===== src/rtl/lampfpu_sqrt_round_pack.sv =====
// lampfpu_sqrt_round_pack
// Final stage of the square-root unit: rounds the extended significand to
// nearest-even, renormalises on mantissa carry, saturates exponent overflow
// to infinity and packs a {sign, exponent, fraction} float. Packed results
// are buffered in a first-word-fall-through FIFO because the producer cannot
// be stalled.
//
// Ports:
//   clk, rst      clock, synchronous active-high reset
//   valid_i       one-cycle pulse per incoming result
//   isToRound_i   1 = round the result, 0 = special value passed through
//   s_i, e_i, f_i sign, biased exponent, extended significand
//                 f_i = {carry, hidden, fraction, guard, round, sticky}
//   ready_i       consumer takes the head entry while valid_o is high
//   valid_o       FIFO holds at least one entry
//   result_o      packed float at the FIFO head
//   flag_nx_o     inexact flag of the head entry
//   flag_of_o     overflow flag of the head entry
//   count_o       FIFO occupancy
//   overflow_o    sticky, set when a result was dropped on a full FIFO
module lampfpu_sqrt_round_pack #(
   parameter int E_DW  = 8,
   parameter int F_DW  = 7,
   parameter int DEPTH = 4
) (
   input  logic                      clk,
   input  logic                      rst,
   input  logic                      valid_i,
   input  logic                      isToRound_i,
   input  logic                      s_i,
   input  logic [E_DW-1:0]           e_i,
   input  logic [F_DW+4:0]           f_i,
   input  logic                      ready_i,
   output logic                      valid_o,
   output logic [E_DW+F_DW:0]        result_o,
   output logic                      flag_nx_o,
   output logic                      flag_of_o,
   output logic [$clog2(DEPTH):0]    count_o,
   output logic                      overflow_o
);

   localparam int RW = 1 + E_DW + F_DW;   // packed result width
   localparam int EW = RW + 2;            // FIFO entry: {result, nx, of}
   localparam int AW = $clog2(DEPTH);
   localparam int CW = AW + 1;
   localparam int MW = F_DW + 2;          // rounded significand incl. carry
   localparam logic [E_DW-1:0] E_MAX = {E_DW{1'b1}};

   // rounding datapath
   logic            lsb_s, g_s, r_s, st_s, inc_s, nx_s, of_s;
   logic [MW-1:0]   m_s;
   logic [F_DW-1:0] frac_s;
   logic [E_DW:0]   exp_ext_s;
   logic [RW-1:0]   res_s;
   // the incoming carry bit is always 0 and carries no information
   logic            unused_carry_s;

   // stage-1 registers
   logic            s1_valid_r;
   logic [EW-1:0]   s1_entry_r;

   // FIFO
   logic [EW-1:0]   mem_r [DEPTH];
   logic [AW-1:0]   wptr_r, rptr_r;
   logic [CW-1:0]   count_r;
   logic            ovf_r;
   logic            pop_s, full_s, wr_en_s, drop_s;
   logic [EW-1:0]   head_s;

   assign unused_carry_s = f_i[F_DW+4];

   // Round-to-nearest-even, carry renormalisation and overflow saturation
   always_comb begin
      lsb_s     = f_i[3];
      g_s       = f_i[2];
      r_s       = f_i[1];
      st_s      = f_i[0];
      inc_s     = 1'b0;
      nx_s      = 1'b0;
      of_s      = 1'b0;
      frac_s    = '0;
      exp_ext_s = '0;
      res_s     = '0;
      if (isToRound_i) begin
         inc_s = g_s & (r_s | st_s | lsb_s);
         nx_s  = g_s | r_s | st_s;
      end else begin
         inc_s = 1'b0;
         nx_s  = 1'b0;
      end
      m_s = {1'b0, f_i[F_DW+3:3]} + {{(MW-1){1'b0}}, inc_s};
      // a carry out of the hidden bit shifts right by one: fraction becomes 0
      if (m_s[MW-1]) begin
         frac_s    = m_s[F_DW:1];
         exp_ext_s = {1'b0, e_i} + {{E_DW{1'b0}}, 1'b1};
      end else begin
         frac_s    = m_s[F_DW-1:0];
         exp_ext_s = {1'b0, e_i};
      end
      // exp_ext_s is one bit wider, so an all-ones input plus carry is caught too
      if (!isToRound_i) begin
         res_s = {s_i, e_i, f_i[F_DW+2:3]};
      end else if (exp_ext_s >= {1'b0, E_MAX}) begin
         res_s = {s_i, E_MAX, {F_DW{1'b0}}};
         of_s  = 1'b1;
         nx_s  = 1'b1;
      end else begin
         res_s = {s_i, exp_ext_s[E_DW-1:0], frac_s};
      end
   end

   // Stage-1 register: captures the packed result of each valid input
   always_ff @(posedge clk) begin
      if (rst) begin
         s1_valid_r <= 1'b0;
         s1_entry_r <= '0;
      end else begin
         s1_valid_r <= valid_i;
         if (valid_i) begin
            s1_entry_r <= {res_s, nx_s, of_s};
         end else begin
            s1_entry_r <= s1_entry_r;
         end
      end
   end

   // FIFO control: a full FIFO still accepts a write when the head is popped
   always_comb begin
      pop_s   = (count_r != '0) && ready_i;
      full_s  = (count_r == CW'(DEPTH));
      wr_en_s = s1_valid_r && (!full_s || pop_s);
      drop_s  = s1_valid_r && full_s && !pop_s;
   end

   // FIFO storage, pointers, occupancy and sticky drop flag
   always_ff @(posedge clk) begin
      if (rst) begin
         wptr_r  <= '0;
         rptr_r  <= '0;
         count_r <= '0;
         ovf_r   <= 1'b0;
         for (int i = 0; i < DEPTH; i++) begin
            mem_r[i] <= '0;
         end
      end else begin
         if (wr_en_s) begin
            mem_r[wptr_r] <= s1_entry_r;
            wptr_r        <= wptr_r + AW'(1'b1);
         end
         if (pop_s) begin
            rptr_r <= rptr_r + AW'(1'b1);
         end
         if (wr_en_s && !pop_s) begin
            count_r <= count_r + CW'(1'b1);
         end else if (!wr_en_s && pop_s) begin
            count_r <= count_r - CW'(1'b1);
         end else begin
            count_r <= count_r;
         end
         if (drop_s) begin
            ovf_r <= 1'b1;
         end
      end
   end

   assign head_s     = mem_r[rptr_r];
   assign valid_o    = (count_r != '0);
   assign result_o   = head_s[EW-1:2];
   assign flag_nx_o  = head_s[1];
   assign flag_of_o  = head_s[0];
   assign count_o    = count_r;
   assign overflow_o = ovf_r;

endmodule


===== config.mk =====
export PLATFORM = ihp-sg13g2
export DESIGN_NAME = lampfpu_sqrt_round_pack
export DESIGN_NICKNAME = d
export VERILOG_FILES = /design/src/rtl/lampfpu_sqrt_round_pack.sv
export SDC_FILE = /design/constraint.sdc
export NUM_CORES = 1
export LEC_CHECK = 0
export ABC_AREA = 1
export BUFFER_PORTS_ARGS = -buffer_cell sg13g2_buf_2
export CORE_MARGIN = 20
export CORE_UTILIZATION = 55
export DETAILED_ROUTE_END_ITERATION = 16
export PLACE_DENSITY = 0.78
export SYNTH_ARGS = -nofsm -noshare
export SYNTH_HDL_FRONTEND = slang
export SYNTH_SLANG_ARGS = --single-unit

===== constraint.sdc =====
create_clock -name clk -period 1.8 [get_ports clk]
set_input_delay 0.36 -clock clk [delete_from_list [all_inputs] [get_ports clk]]
set_output_delay 0.36 -clock clk [all_outputs]
set_load 0.01 [all_outputs]

# Word level (Yosys, flattened, before mapping)
# Memory sizes are Yosys's and may differ from the RTL's. A register that Yosys moved wholly into a read port is not among the register bits.
# Cells that the tools add are included.
[classes]
n_lt_le_gt_ge = 1
reduce_logical = 13
n_bitwise = 5
muxes = 22
eq_ne = 1
n_addsub = 6
[op_table]
columns = ["cell", "count"]
rows = [
  ["two-way mux 15 bit", 2],
  ["two-way mux 18 bit", 1],
  ["OR reduction 18 bit", 1],
  ["two-way mux 1 bit", 12],
  ["adder 8 x 1 -> 9 bit", 1],
  ["adder 8 x 1 -> 9 bit (second input constant)", 1],
  [">= comparator 9 x 8 -> 1 bit (second input constant)", 1],
  ["two-way mux 9 bit", 1],
  ["two-way mux 7 bit", 1],
  ["logical AND 1 bit", 6],
  ["two-way mux 2 bit", 3],
  ["two-way mux 3 bit", 2],
  ["adder 2 x 1 -> 2 bit (second input constant)", 2],
  ["bitwise OR 1 bit", 4],
  ["adder 3 x 1 -> 3 bit (second input constant)", 1],
  ["equality test 3 bit (second input constant)", 1],
  ["zero test 1 bit", 3],
  ["nonzero test 3 bit", 1],
  ["subtractor 3 x 1 -> 3 bit (second input constant)", 1],
  ["nonzero test 2 bit", 1],
  ["AND 1 bit", 1],
  ["logical OR 1 bit", 1],
]
[word_totals]
ram_bits = 72
input_bits = 26
n_memories = 1
reg_bits = 27
out_inout_bits = 23
word_cells = 55
[mem_list]
columns = ["memory", "words", "word_bits", "read_ports", "rd_ports_with_merged_regs", "write_ports", "line", "text"]
rows = [
  ["mem_r", 4, 18, 1, 1, 4, "63", "logic [EW-1:0] mem_r [DEPTH];"],
]

# Longest topological paths before layout
# Gate-level depths: netlist (run 1).
[depth]
word_depth = 9
mapped_depth = 11

# Worst setup path before layout (run 1)
# No wires, ideal clock.
[synth_path]
path_kind = "input -> register"
from = "in f_i[3]"
to = "reg s1_entry_r[8]"
slack_ns = 0.366
stages = 9
path_buffers = 0
required_ns = 1.680
setup_time_ns = 0.120
arrival_ns = 1.315
path_cell_list = "nand3_1 > nor2b_2 > nand4_1 > nor3_2 > nand4_1 > nand2_2 > nand2_2 > nand2_1 > nand2_1"
[synth_via]
elab_chain_cells = 8
elab_cells_between_ends = 9
[synth_lines]
columns = ["item", "line", "text"]
rows = [
  ["start: declaration", "32", "input logic [F_DW+4:0] f_i,"],
  ["bitwise OR 1 bit", "85", "inc_s = g_s & (r_s | st_s | lsb_s);"],
  ["AND 1 bit", "85", ""],
  ["two-way mux 1 bit", "84", "if (isToRound_i) begin"],
  ["adder 8 x 1 -> 9 bit *", "91", "m_s = {1'b0, f_i[F_DW+3:3]} + {{(MW-1){1'b0}}, inc_s};"],
  ["two-way mux 9 bit", "93", "if (m_s[MW-1]) begin"],
  [">= comparator 9 x 8 -> 1 bit", "103", "end else if (exp_ext_s >= {1'b0, E_MAX}) begin"],
  ["two-way mux 15 bit *", "103", ""],
  ["two-way mux 15 bit *", "101", "if (!isToRound_i) begin"],
  ["end signal: assignment", "120", "s1_entry_r <= {res_s, nx_s, of_s};"],
  ["end signal: assignment", "122", "s1_entry_r <= s1_entry_r;"],
  ["end: declaration", "60", "logic [EW-1:0] s1_entry_r;"],
]
# Mark *: on every way between the ends. The rest lies on a longest branch, timed or not.
# A chain may end at the register's enable or synchronous reset.

==> run_results.csv, run 1 <==
group,metric,value,unit
clock_network,cts_resized,0,
worst_hold_path,hold_path_depth,2,
logic_synthesis,synth_area,8892,sq um
route,drtIter0Drc,259,
route,via_per_inst,5.588,
logic_synthesis,ys_seq_area_share,55.65,%
timing,hold_viol_final,0,
status,status,"complete, but fails checks",
grt,overflow,0,
cells_and_area,antenna_cells,0,
floorplanning,ios,49,
timing,relSlewSlack,85.93,%
setup_path,path_depth,6,
place,dpl.hpwl,13.29,mm
setup_path,path_common_cell,"buf_1",
route,drc,0,
worst_hold_path,hp-class,"input pin to flop",
power,p_total,5.140,mW
logic_synthesis,synth_commonest_cells,"nand2_1, dfrbpq_1, a21oi_1",
power,p_switching,1.040,mW
logic_synthesis,ys.warnings.count,1,
setup_path,crit_buf_inv,4,
setup_path,cp_max_fo,8,
floorplanning,start_util,58.01,%
clock_network,clockRootBuffer,"buf_4",
grt,grt_usage,8.201,%
clock_network,cts_tree,"done",
timing,setup_viol,0,
power,p_per_area,481.1,nW/um^2
status,violations,"fanout limit",
setup_path,crit_slowest_cell,"dfrbpq_1",
route,drtAntennaViolNets,0,
logic_synthesis,synth_cell_types,26,
clock_network,cts_buffers,17,
clock_network,ctsHoldBuffers,0,
timing,fin_crit,1.646,ns
timing,max_freq,607.5,MHz
timing,worst_pin_slew,0.3527,ns
clock_network,clkTransAtPathRegs,0.04,ns
timing,finClkSkew,0.003922,ns
clock_network,htree_levels,4,
timing,hold_ws,0.1860,ns
timing,drv_fanout,1,
floorplanning,dieHeight,167.2,um
cells_and_area,fillCellCount,737,
grt,grt_pass1_vias,4459,
setup_path,worstRegToRegCells,9,
logic_synthesis,synth.largest_area_cell,"dfrbpq_1",
timing,fin_tns_setup,0,ns
timing,maxSlewViolCount,0,
setup_path,path_cells,"inv_1 -> buf_1 -> buf_1 -> nand2_1 -> a22oi_1 -> buf_2",
setup_path,endpoint_kind,"output port",
clock_network,clock_sinks,101,
place,placedCellCount,759,
route,wl_per_cell,20.92,um
cells_and_area,layout-drive-gt1-share,10.42,%
logic_synthesis,synth_most_common_cell,"nand2_1",
power,switching_share,20.23,%
setup_path,crit_family,"buffers and inverters",
setup_path,critPathKind,"flop to output port",
clock_network,cts_buffer_depth,2,
power,clkPwrFrac,24.3,%
clock_network,clock_latency,0.34,ns
floorplanning,dieArea,27940,sq um
setup_path,max_stage_delay,0.21,ns
flow_run,maxCapViolCount,0,
setup_path,required,1.44,ns
power,power.internal,4.100,mW
setup_path,crit_arrival,1.29,ns
floorplanning,tapcell.inserted,0,
logic_synthesis,synth_area_leaders,"dfrbpq_1, nand2_1, a21oi_1",
floorplanning,rows,32,
logic_synthesis,syn_inst,590,
route,wl,16.47,mm
power,vdd_drop_max,12.53,mV
place,portBuffers,47,
timing,rsz0062_at_grt,"no",
clock_network,cts_setup_buffers,0,
cells_and_area,area_growth,20.14,%
grt,grt_max_degree,17,
power,total_leakage_power,341.2,nW
floorplanning,core,15330,sq um
grt,grt_first_pass_wirelength,26.94,mm
cells_and_area,fin_cells,787,
logic_synthesis,ys_seq_elements,101,
grt,grt_antenna_before_repair,0,
logic_synthesis,yosysTopAreaCellShare,55.65,%
setup_path,worstSetupStartpointType,"flop",
logic_synthesis,yosys_most_used_dff,"dfrbpq_1",
route,dr_total_vias,4398,
power,pwr-share-comb,12.6,%
logic_synthesis,syn_area_per_cell,15.07,sq um
route,drtPass1Iterations,5,
place,gp_congestion,0.5183,
floorplanning,dieWidth,167.2,um
power,seqPwrFrac,63.1,%
timing,finalCritPeriodShare,91.45,%
cells_and_area,final_net_count,804,
==> final timing paths <==
path | from | end | slack [ns]
max reg2reg | count_o[0]$_SDFFE_PP0P_ | mem_r[0][3]$_SDFFCE_PN0P_ | 0.28
min | rst | s1_entry_r[16]$_SDFFE_PP0P_ | 0.19
min reg2reg | mem_r[1][13]$_SDFFCE_PN0P_ | mem_r[1][13]$_SDFFCE_PN0P_ | 0.29
max | flop | result_o[5] | 0.15
==> power by group through the flow <==
stage | clock, mW | combinational (mW) | sequential [mW]
6_report | 1.25 | 0.650 | 3.24
5_1_grt | 1.35 | 0.735 | 3.25
4_1_cts | 1.27 | 0.650 | 3.24
3_5_place_dp | 0 | 0.646 | 3.28
3_3_place_gp | 0 | 0.620 | 3.27
2_1_floorplan | 0 | 0.393 | 3.26
==> per-layer routing <==
metal   up-vias  routed length, um  track usage [%]
Metal1     2296                  -                -
Metal2     1987               8201            19.64
Metal3      115               7638            13.80
Metal4        0                627                0
Metal5        -                  0                0
==> final cells by class <==
| class | count | area [sq um] | area share (%) |
|---|---|---|---|
| tie | 101 | 733.0 | 6.861 |
| clock buffer | 17 | 391.9 | 3.668 |
| inverter | 61 | 333.9 | 3.125 |
| timing repair buffer | 96 | 821.9 | 7.694 |
| multi-input combinational | 400 | 3395 | 31.78 |
| clock inverter | 11 | 59.88 | 0.5605 |
| sequential | 101 | 4948 | 46.31 |
==> cell usage in the layout, fill, tap and decap left out <==
cell      Yosys  routed
buf_4         0       1
nor2b_2       1       1
inv_1        60      71
nor2b_1       6       6
nor3_2        3       3
nand3_1      10      10
nor2_1       58      58
xor2_1        3       3
nand3b_1      1       1
a22oi_1      20      20
xnor2_1       1       1
a221oi_1      3       3
nor3_1       11      11
dfrbpq_1    101     101
nor2_2        1       1
a21oi_1      64      64
or2_1         1       1
inv_2         1       1
o21ai_1      63      63
a21oi_2       2       2
nand2_1     142     142
tiehi         1     101
buf_2         7      51
nand2_2       4       4
buf_1        20      43
buf_8         0      18
nand4_1       3       3
nand2b_1      3       3
==> logic make-up after synthesis <==
| family | Yosys count | synth area share (%) |
|---|---|---|
| and+or+nand+nor | 244 | 21.30 |
| AOI/OAI and AO/OA | 152 | 16.21 |
| DFF | 101 | 55.65 |
| buffers and inverters | 88 | 6.101 |
| xor gates and xnor gates | 4 | 0.6530 |
| other | 1 | 0.08162 |
==> through the flow <==
stage / utilization, % / instance area, sq um / setup slack, ns
detailed placement: 66.75 / 10230 / 0.08140
CTS: 69.70 / 10680 / 0.1310
global route: 69.70 / 10680 / 0.02504
floorplan: - / 9618 / 0.3658
global placement: 66.75 / 10230 / 0.1942
finish: 69.70 / 10680 / 0.1540
==> flip-flops by register name, indices dropped and copies added, names as in the netlist, named ones only <==
| name | count |
|---|---|
| s1_entry_r | 18 |
| count_o | 3 |
| s1_valid_r | 1 |
| wptr_r | 2 |
| rptr_r | 2 |
| overflow_o | 1 |
| mem_r | 72 |
Power figures use the tool's default switching activity.
==> inputs of run 2 (changes only) <==
- MAX_ROUTING_LAYER: not set -> Metal4
- clock period: 1.8 -> 2.1 ns (I/O delays scaled with it)
==> run 2 against run 1 <==
Compared with the run above:
- the run still ends with fanout limit unresolved
- critical path depth stayed put
- die area stayed put
- via count is 3.1% lower
- clock-buffer cell count stayed put
- sequential power is 14% lower
- first-iteration DRC count is 20% lower
- wire length is 0.98% lower
- final area is 0.87% lower
- non-clock buffer count is 8 lower
==> run_results.csv, run 2 (same netlist as run 1, synthesis figures left out) <==
group,metric,value,unit
clock_network,htree_levels,4,
place,place_ws,0.1897,ns
place,dpl.hpwl,12.96,mm
timing,fin_tns_setup,0,ns
floorplanning,dieHeight,167.2,um
floorplanning,tapcell.inserted,0,
route,dr_wl_metal4,484,um
setup_path,required,1.68,ns
timing,maxSlewViolCount,0,
setup_path,cp_max_fo,8,
timing,relSlewSlack,84.29,%
setup_path,crit_family,"buffers and inverters",
setup_path,crit_slowest_cell,"dfrbpq_1",
floorplanning,rows,32,
route,topRoutingLayerUsed,"Metal4",
cells_and_area,layout-drive-gt1-share,10.14,%
route,drtIter0Drc,208,
clock_network,ctsHoldBuffers,0,
grt,grt_first_pass_wirelength,26.62,mm
route,dr_wl_metal3,7.424,mm
route,drtAntennaViolNets,0,
place,portBuffers,47,
setup_path,crit_arrival,1.45,ns
grt,overflow,0,
grt,grt_pass1_vias,4482,
cells_and_area,antenna_cells,0,
timing,drv_fanout,1,
grt,grt_max_degree,17,
power,vdd_drop_max,8.749,mV
setup_path,critPathKind,"flop to output port",
route,wl_per_cell,20.93,um
cells_and_area,area_growth,19.10,%
clock_network,cts_resized,0,
grt,grt_antenna_before_repair,0,
clock_network,cts_buffers,17,
timing,finClkSkew,0.005430,ns
floorplanning,core,15330,sq um
clock_network,clock_sinks,101,
clock_network,cts_tree,"done",
status,violations,"fanout limit",
setup_path,max_stage_delay,0.25,ns
clock_network,clock_latency,0.34,ns
clock_network,clockRootBuffer,"buf_4",
cells_and_area,top_register,"mem_r",
setup_path,crit_buf_inv,4,
clock_network,cts_buffer_depth,2,
clock_network,cts_setup_buffers,0,
route,metal2Wirelength,8.396,mm
clock_network,clkTransAtPathRegs,0.04,ns
timing,finalCritPeriodShare,89.13,%
floorplanning,dieArea,27940,sq um
timing,fin_crit,1.872,ns
route,drc,0,
setup_path,path_cells,"inv_1 -> buf_2 -> buf_1 -> nand2_1 -> a22oi_1 -> buf_2",
place,gp_congestion,0.6414,
power,total_leakage_power,340.3,nW
power,p_per_area,414.1,nW/um^2
floorplanning,dieWidth,167.2,um
cells_and_area,final_cell_mix,"nand2_1, dfrbpq_1, tiehi, inv_1, a21oi_1",
route,dr_total_vias,4263,
floorplanning,ios,49,
timing,setup_viol,0,
timing,worst_pin_slew,0.3939,ns
setup_path,path_common_cell,"buf_2",
worst_hold_path,hp-class,"input pin to flop",
timing,hold_viol_final,0,
route,via_per_inst,5.472,
cells_and_area,mostFrequentLayoutCell,"nand2_1",
cells_and_area,fillCellCount,768,
cells_and_area,largest_reg_flops,72,
cells_and_area,final_net_count,796,
timing,max_freq,534.2,MHz
status,status,"complete, but fails checks",
setup_path,worstSetupStartpointType,"flop",
power,p_total,4.386,mW
timing,worst_slack,0.2282,ns
timing,rsz0062_at_grt,"no",
route,drtPass1Iterations,4,
grt,grt_usage,11.18,%
setup_path,endpoint_kind,"output port",
floorplanning,start_util,58.01,%
route,wl,16.31,mm
flow_run,maxCapViolCount,0,
## run 2: cell count changes in the layout (fill, tap and decap cells not counted)
| cell | change |
|---|---|
| buf_2 | -1 |
| buf_8 | -2 |
| buf_1 | -5 |
## run 2: routing by layer
metal	vias to the layer above	track usage (%)
Metal4	0	0.1438
Metal3	99	13.40
Metal2	1891	19.32
Metal5	-	-
Metal1	2273	-
## run 2: per-stage QoR
step / cells / hold WS [ns] / instance area, sq um / util [%]
floorplan: 690 / 0.2674 / 9618 / -
global placement: 751 / 0.2790 / 10140 / 66.15
detailed placement: 751 / 0.2820 / 10140 / 66.15
CTS: 779 / 0.2712 / 10590 / 69.09
global route: 779 / 0.2787 / 10590 / 69.09
finish: 779 / 0.2789 / 10590 / 69.09
## run 2: final timing paths
check                                           startpoint  cells past startpoint                          to  slack, ns
worst max-delay path                                  flop                      6                 result_o[8]       0.23
worst min-delay path                                   rst                      2     overflow_o$_SDFFE_PP0P_       0.28
worst max register to register     count_o[0]$_SDFFE_PP0P_                      9   mem_r[2][1]$_SDFFCE_PN0P_       0.35
worst min register to register  mem_r[0][12]$_SDFFCE_PN0P_                      2  mem_r[0][12]$_SDFFCE_PN0P_       0.29
## run 2: final cells by class
class                      instances  area (sq um)  share of cell area [%]
clock buffer                      17         391.9                   3.701
clock inverter                    11         59.88                  0.5654
inverter                          61         333.9                   3.152
multi-input combinational        400          3395                   32.05
sequential                       101          4948                   46.72
tie                              101         733.0                   6.921
timing repair buffer              88         729.4                   6.887
## run 2: worst reg2reg max path, delay by kind of cell (launching register included)
| kind | cells | stage delay, ns |
|---|---|---|
| compound gates | 1 | 0.13 |
| buf+inv | 2 | 0.38 |
| flops | 1 | 0.21 |
| simple gates | 6 | 0.90 |
## run 2: power breakdown
group	total (mW)	internal (mW)	switching [mW]
clock	1.06	0.591	0.467
combinational	0.541	0.183	0.358
sequential	2.79	2.73	0.0535
total	4.39	3.51	0.878
==> inputs of run 3 (changes only) <==
==> constraint.sdc (replaced) <==
create_clock -name clk -period 2.1 [get_ports clk]
set_input_delay 0.21 -clock clk [delete_from_list [all_inputs] [get_ports clk]]
set_output_delay 0.21 -clock clk [all_outputs]
set_load 0.01 [all_outputs]
==> run 3 against run 2 <==
Compared with the run above:
- the run still ends with fanout limit unresolved
- sequential share of layout area about the same
- wire length decreased by 1.5%
- critical path depth increased by 4
- non-clock buffer count increased by 1
- core utilization about the same
- clock power about the same
- highest routed layer unchanged
==> run_results.csv, run 3 (same netlist as run 1, synthesis figures left out) <==
group,metric,value,unit
status,violations,"fanout limit",
power,total_leakage_power,339.9,nW
floorplanning,ios,49,
setup_path,critPathKind,"flop to flop",
setup_path,required,2.30,ns
clock_network,clock_sinks,101,
timing,finalCritPeriodShare,80.79,%
setup_path,max_stage_delay,0.32,ns
setup_path,path_depth,10,
cells_and_area,largest_reg_flops,72,
timing,drv_fanout,1,
floorplanning,dieWidth,167.2,um
grt,overflow,0,
clock_network,cts_setup_buffers,0,
place,dpl.hpwl,12.83,mm
timing,worst_pin_slew,0.4054,ns
setup_path,crit_arrival,1.90,ns
place,portBuffers,47,
setup_path,worstRegToRegCells,10,
power,vdd_drop_max,5.020,mV
cells_and_area,area_growth,19.16,%
worst_hold_path,hp-class,"input pin to flop",
timing,finClkSkew,0.004617,ns
floorplanning,core,15330,sq um
route,metal2Wirelength,8.250,mm
timing,hold_viol_final,0,
floorplanning,tapcell.inserted,0,
clock_network,cts_tree,"done",
route,dr_wl_metal4,513,um
clock_network,ctsHoldBuffers,0,
cells_and_area,antenna_cells,0,
timing,maxSlewViolCount,0,
route,drtIter0Drc,211,
setup_path,path_cells,"nor2_1 -> nand3b_1 -> nand2_1 -> nor2_1 -> inv_1 -> nor2_1 -> nor2_1 -> buf_1 -> nand2_1 -> o21ai_1",
place,gp_congestion,0.6423,
timing,hold_ws,0.06874,ns
timing,fin_tns_setup,0,ns
timing,rsz0062_at_grt,"no",
floorplanning,rows,32,
power,p_per_area,413.7,nW/um^2
clock_network,cts_buffer_depth,2,
route,dr_total_vias,4284,
flow_run,maxCapViolCount,0,
grt,grt_usage,11.04,%
route,wl_per_cell,20.59,um
floorplanning,dieHeight,167.2,um
setup_path,crit_family,"simple AND/OR/NAND/NOR gates",
grt,grt_pass1_vias,4402,
floorplanning,start_util,58.01,%
setup_path,endpoint_kind,"flop",
cells_and_area,mostFrequentLayoutCell,"nand2_1",
route,drc,0,
timing,fin_crit,1.697,ns
setup_path,cp_max_fo,8,
setup_path,crit_slowest_cell,"nor2_1",
route,wl,16.06,mm
setup_path,crit_buf_inv,2,
grt,grt_max_degree,17,
timing,max_freq,589.4,MHz
setup_path,worstSetupStartpointType,"flop",
clock_network,clockRootBuffer,"buf_4",
route,drtAntennaViolNets,0,
cells_and_area,design_area,10600,sq um
floorplanning,dieArea,27940,sq um
cells_and_area,final_cell_mix,"nand2_1, dfrbpq_1, tiehi, inv_1, a21oi_1",
clock_network,clock_latency,0.34,ns
clock_network,cts_resized,0,
worst_hold_path,hold_path_depth,2,
route,drtPass1Iterations,4,
timing,worst_slack,0.4034,ns
cells_and_area,top_register,"mem_r",
timing,setup_viol,0,
cells_and_area,layout-drive-gt1-share,10.00,%
route,dr_wl_metal3,7.300,mm
setup_path,path_common_cell,"nor2_1",
cells_and_area,final_net_count,797,
status,status,"complete, but fails checks",
clock_network,htree_levels,4,
grt,grt_first_pass_wirelength,26.51,mm
timing,relSlewSlack,83.83,%
grt,grt_antenna_before_repair,0,
route,via_per_inst,5.492,
place,placed_area,10140,sq um
place,place_ws,0.4310,ns
clock_network,cts_buffers,17,
clock_network,clkTransAtPathRegs,0.04,ns
[run 3: cell types whose count changed in the layout (fill, tap and decap cells not counted), sizes merged]
cell and change:
buf +1
[run 3: worst paths after layout]
| check | start | end | slack, ns |
|---|---|---|---|
| setup / recovery | count_o[1]$_SDFFE_PP0P_ | mem_r[1][5]$_SDFFCE_PN0P_ | 0.40 |
| hold / removal | rst | overflow_o$_SDFFE_PP0P_ | 0.07 |
| hold reg to reg | mem_r[0][9]$_SDFFCE_PN0P_ | mem_r[0][9]$_SDFFCE_PN0P_ | 0.29 |
| setup reg to reg | count_o[1]$_SDFFE_PP0P_ | mem_r[1][5]$_SDFFCE_PN0P_ | 0.40 |
[run 3: cell type report]
| cell class | count | area [sq um] |
|---|---|---|
| flip-flops and latches | 101 | 4948 |
| fillers | 767 | 4732 |
| multi-input cells | 400 | 3395 |
| repair buffers | 89 | 734.8 |
| tie cells | 101 | 733.0 |
| clock buffers | 17 | 391.9 |
| inverters | 61 | 333.9 |
| clock inverters | 11 | 59.88 |
[run 3: routing by layer]
| layer | vias to the layer above | share of wire (%) | GRT usage [%] |
|---|---|---|---|
| Metal3 | 104 | 45 | 13.18 |
| Metal2 | 1899 | 51 | 19.27 |
| Metal5 | - | 0 | - |
| Metal1 | 2281 | - | - |
| Metal4 | 0 | 3.2 | 0.01598 |
[run 3: report_power, final]
part	switching [mW]	internal (mW)
clock network	0.463	0.591
logic	0.365	0.184
registers	0.0481	2.73
[run 3: worst register-to-register path, stage delays in order (launching register included)]
cell      delay (ns)
dfrbpq_1        0.21
nor2_1          0.14
nand3b_1        0.14
nand2_1         0.14
nor2_1          0.06
inv_1           0.09
nor2_1          0.06
nor2_1          0.32
buf_1           0.26
nand2_1         0.09
o21ai_1         0.05
[run 3: per-stage QoR]
step	total power, mW	util (%)	instances
after global routing	4.549	69.13	780
after detailed placement	3.354	66.18	752
after floorplan	3.132	-	690
after CTS	4.404	69.13	780
after global placement	3.330	66.18	752
final	4.384	69.13	780
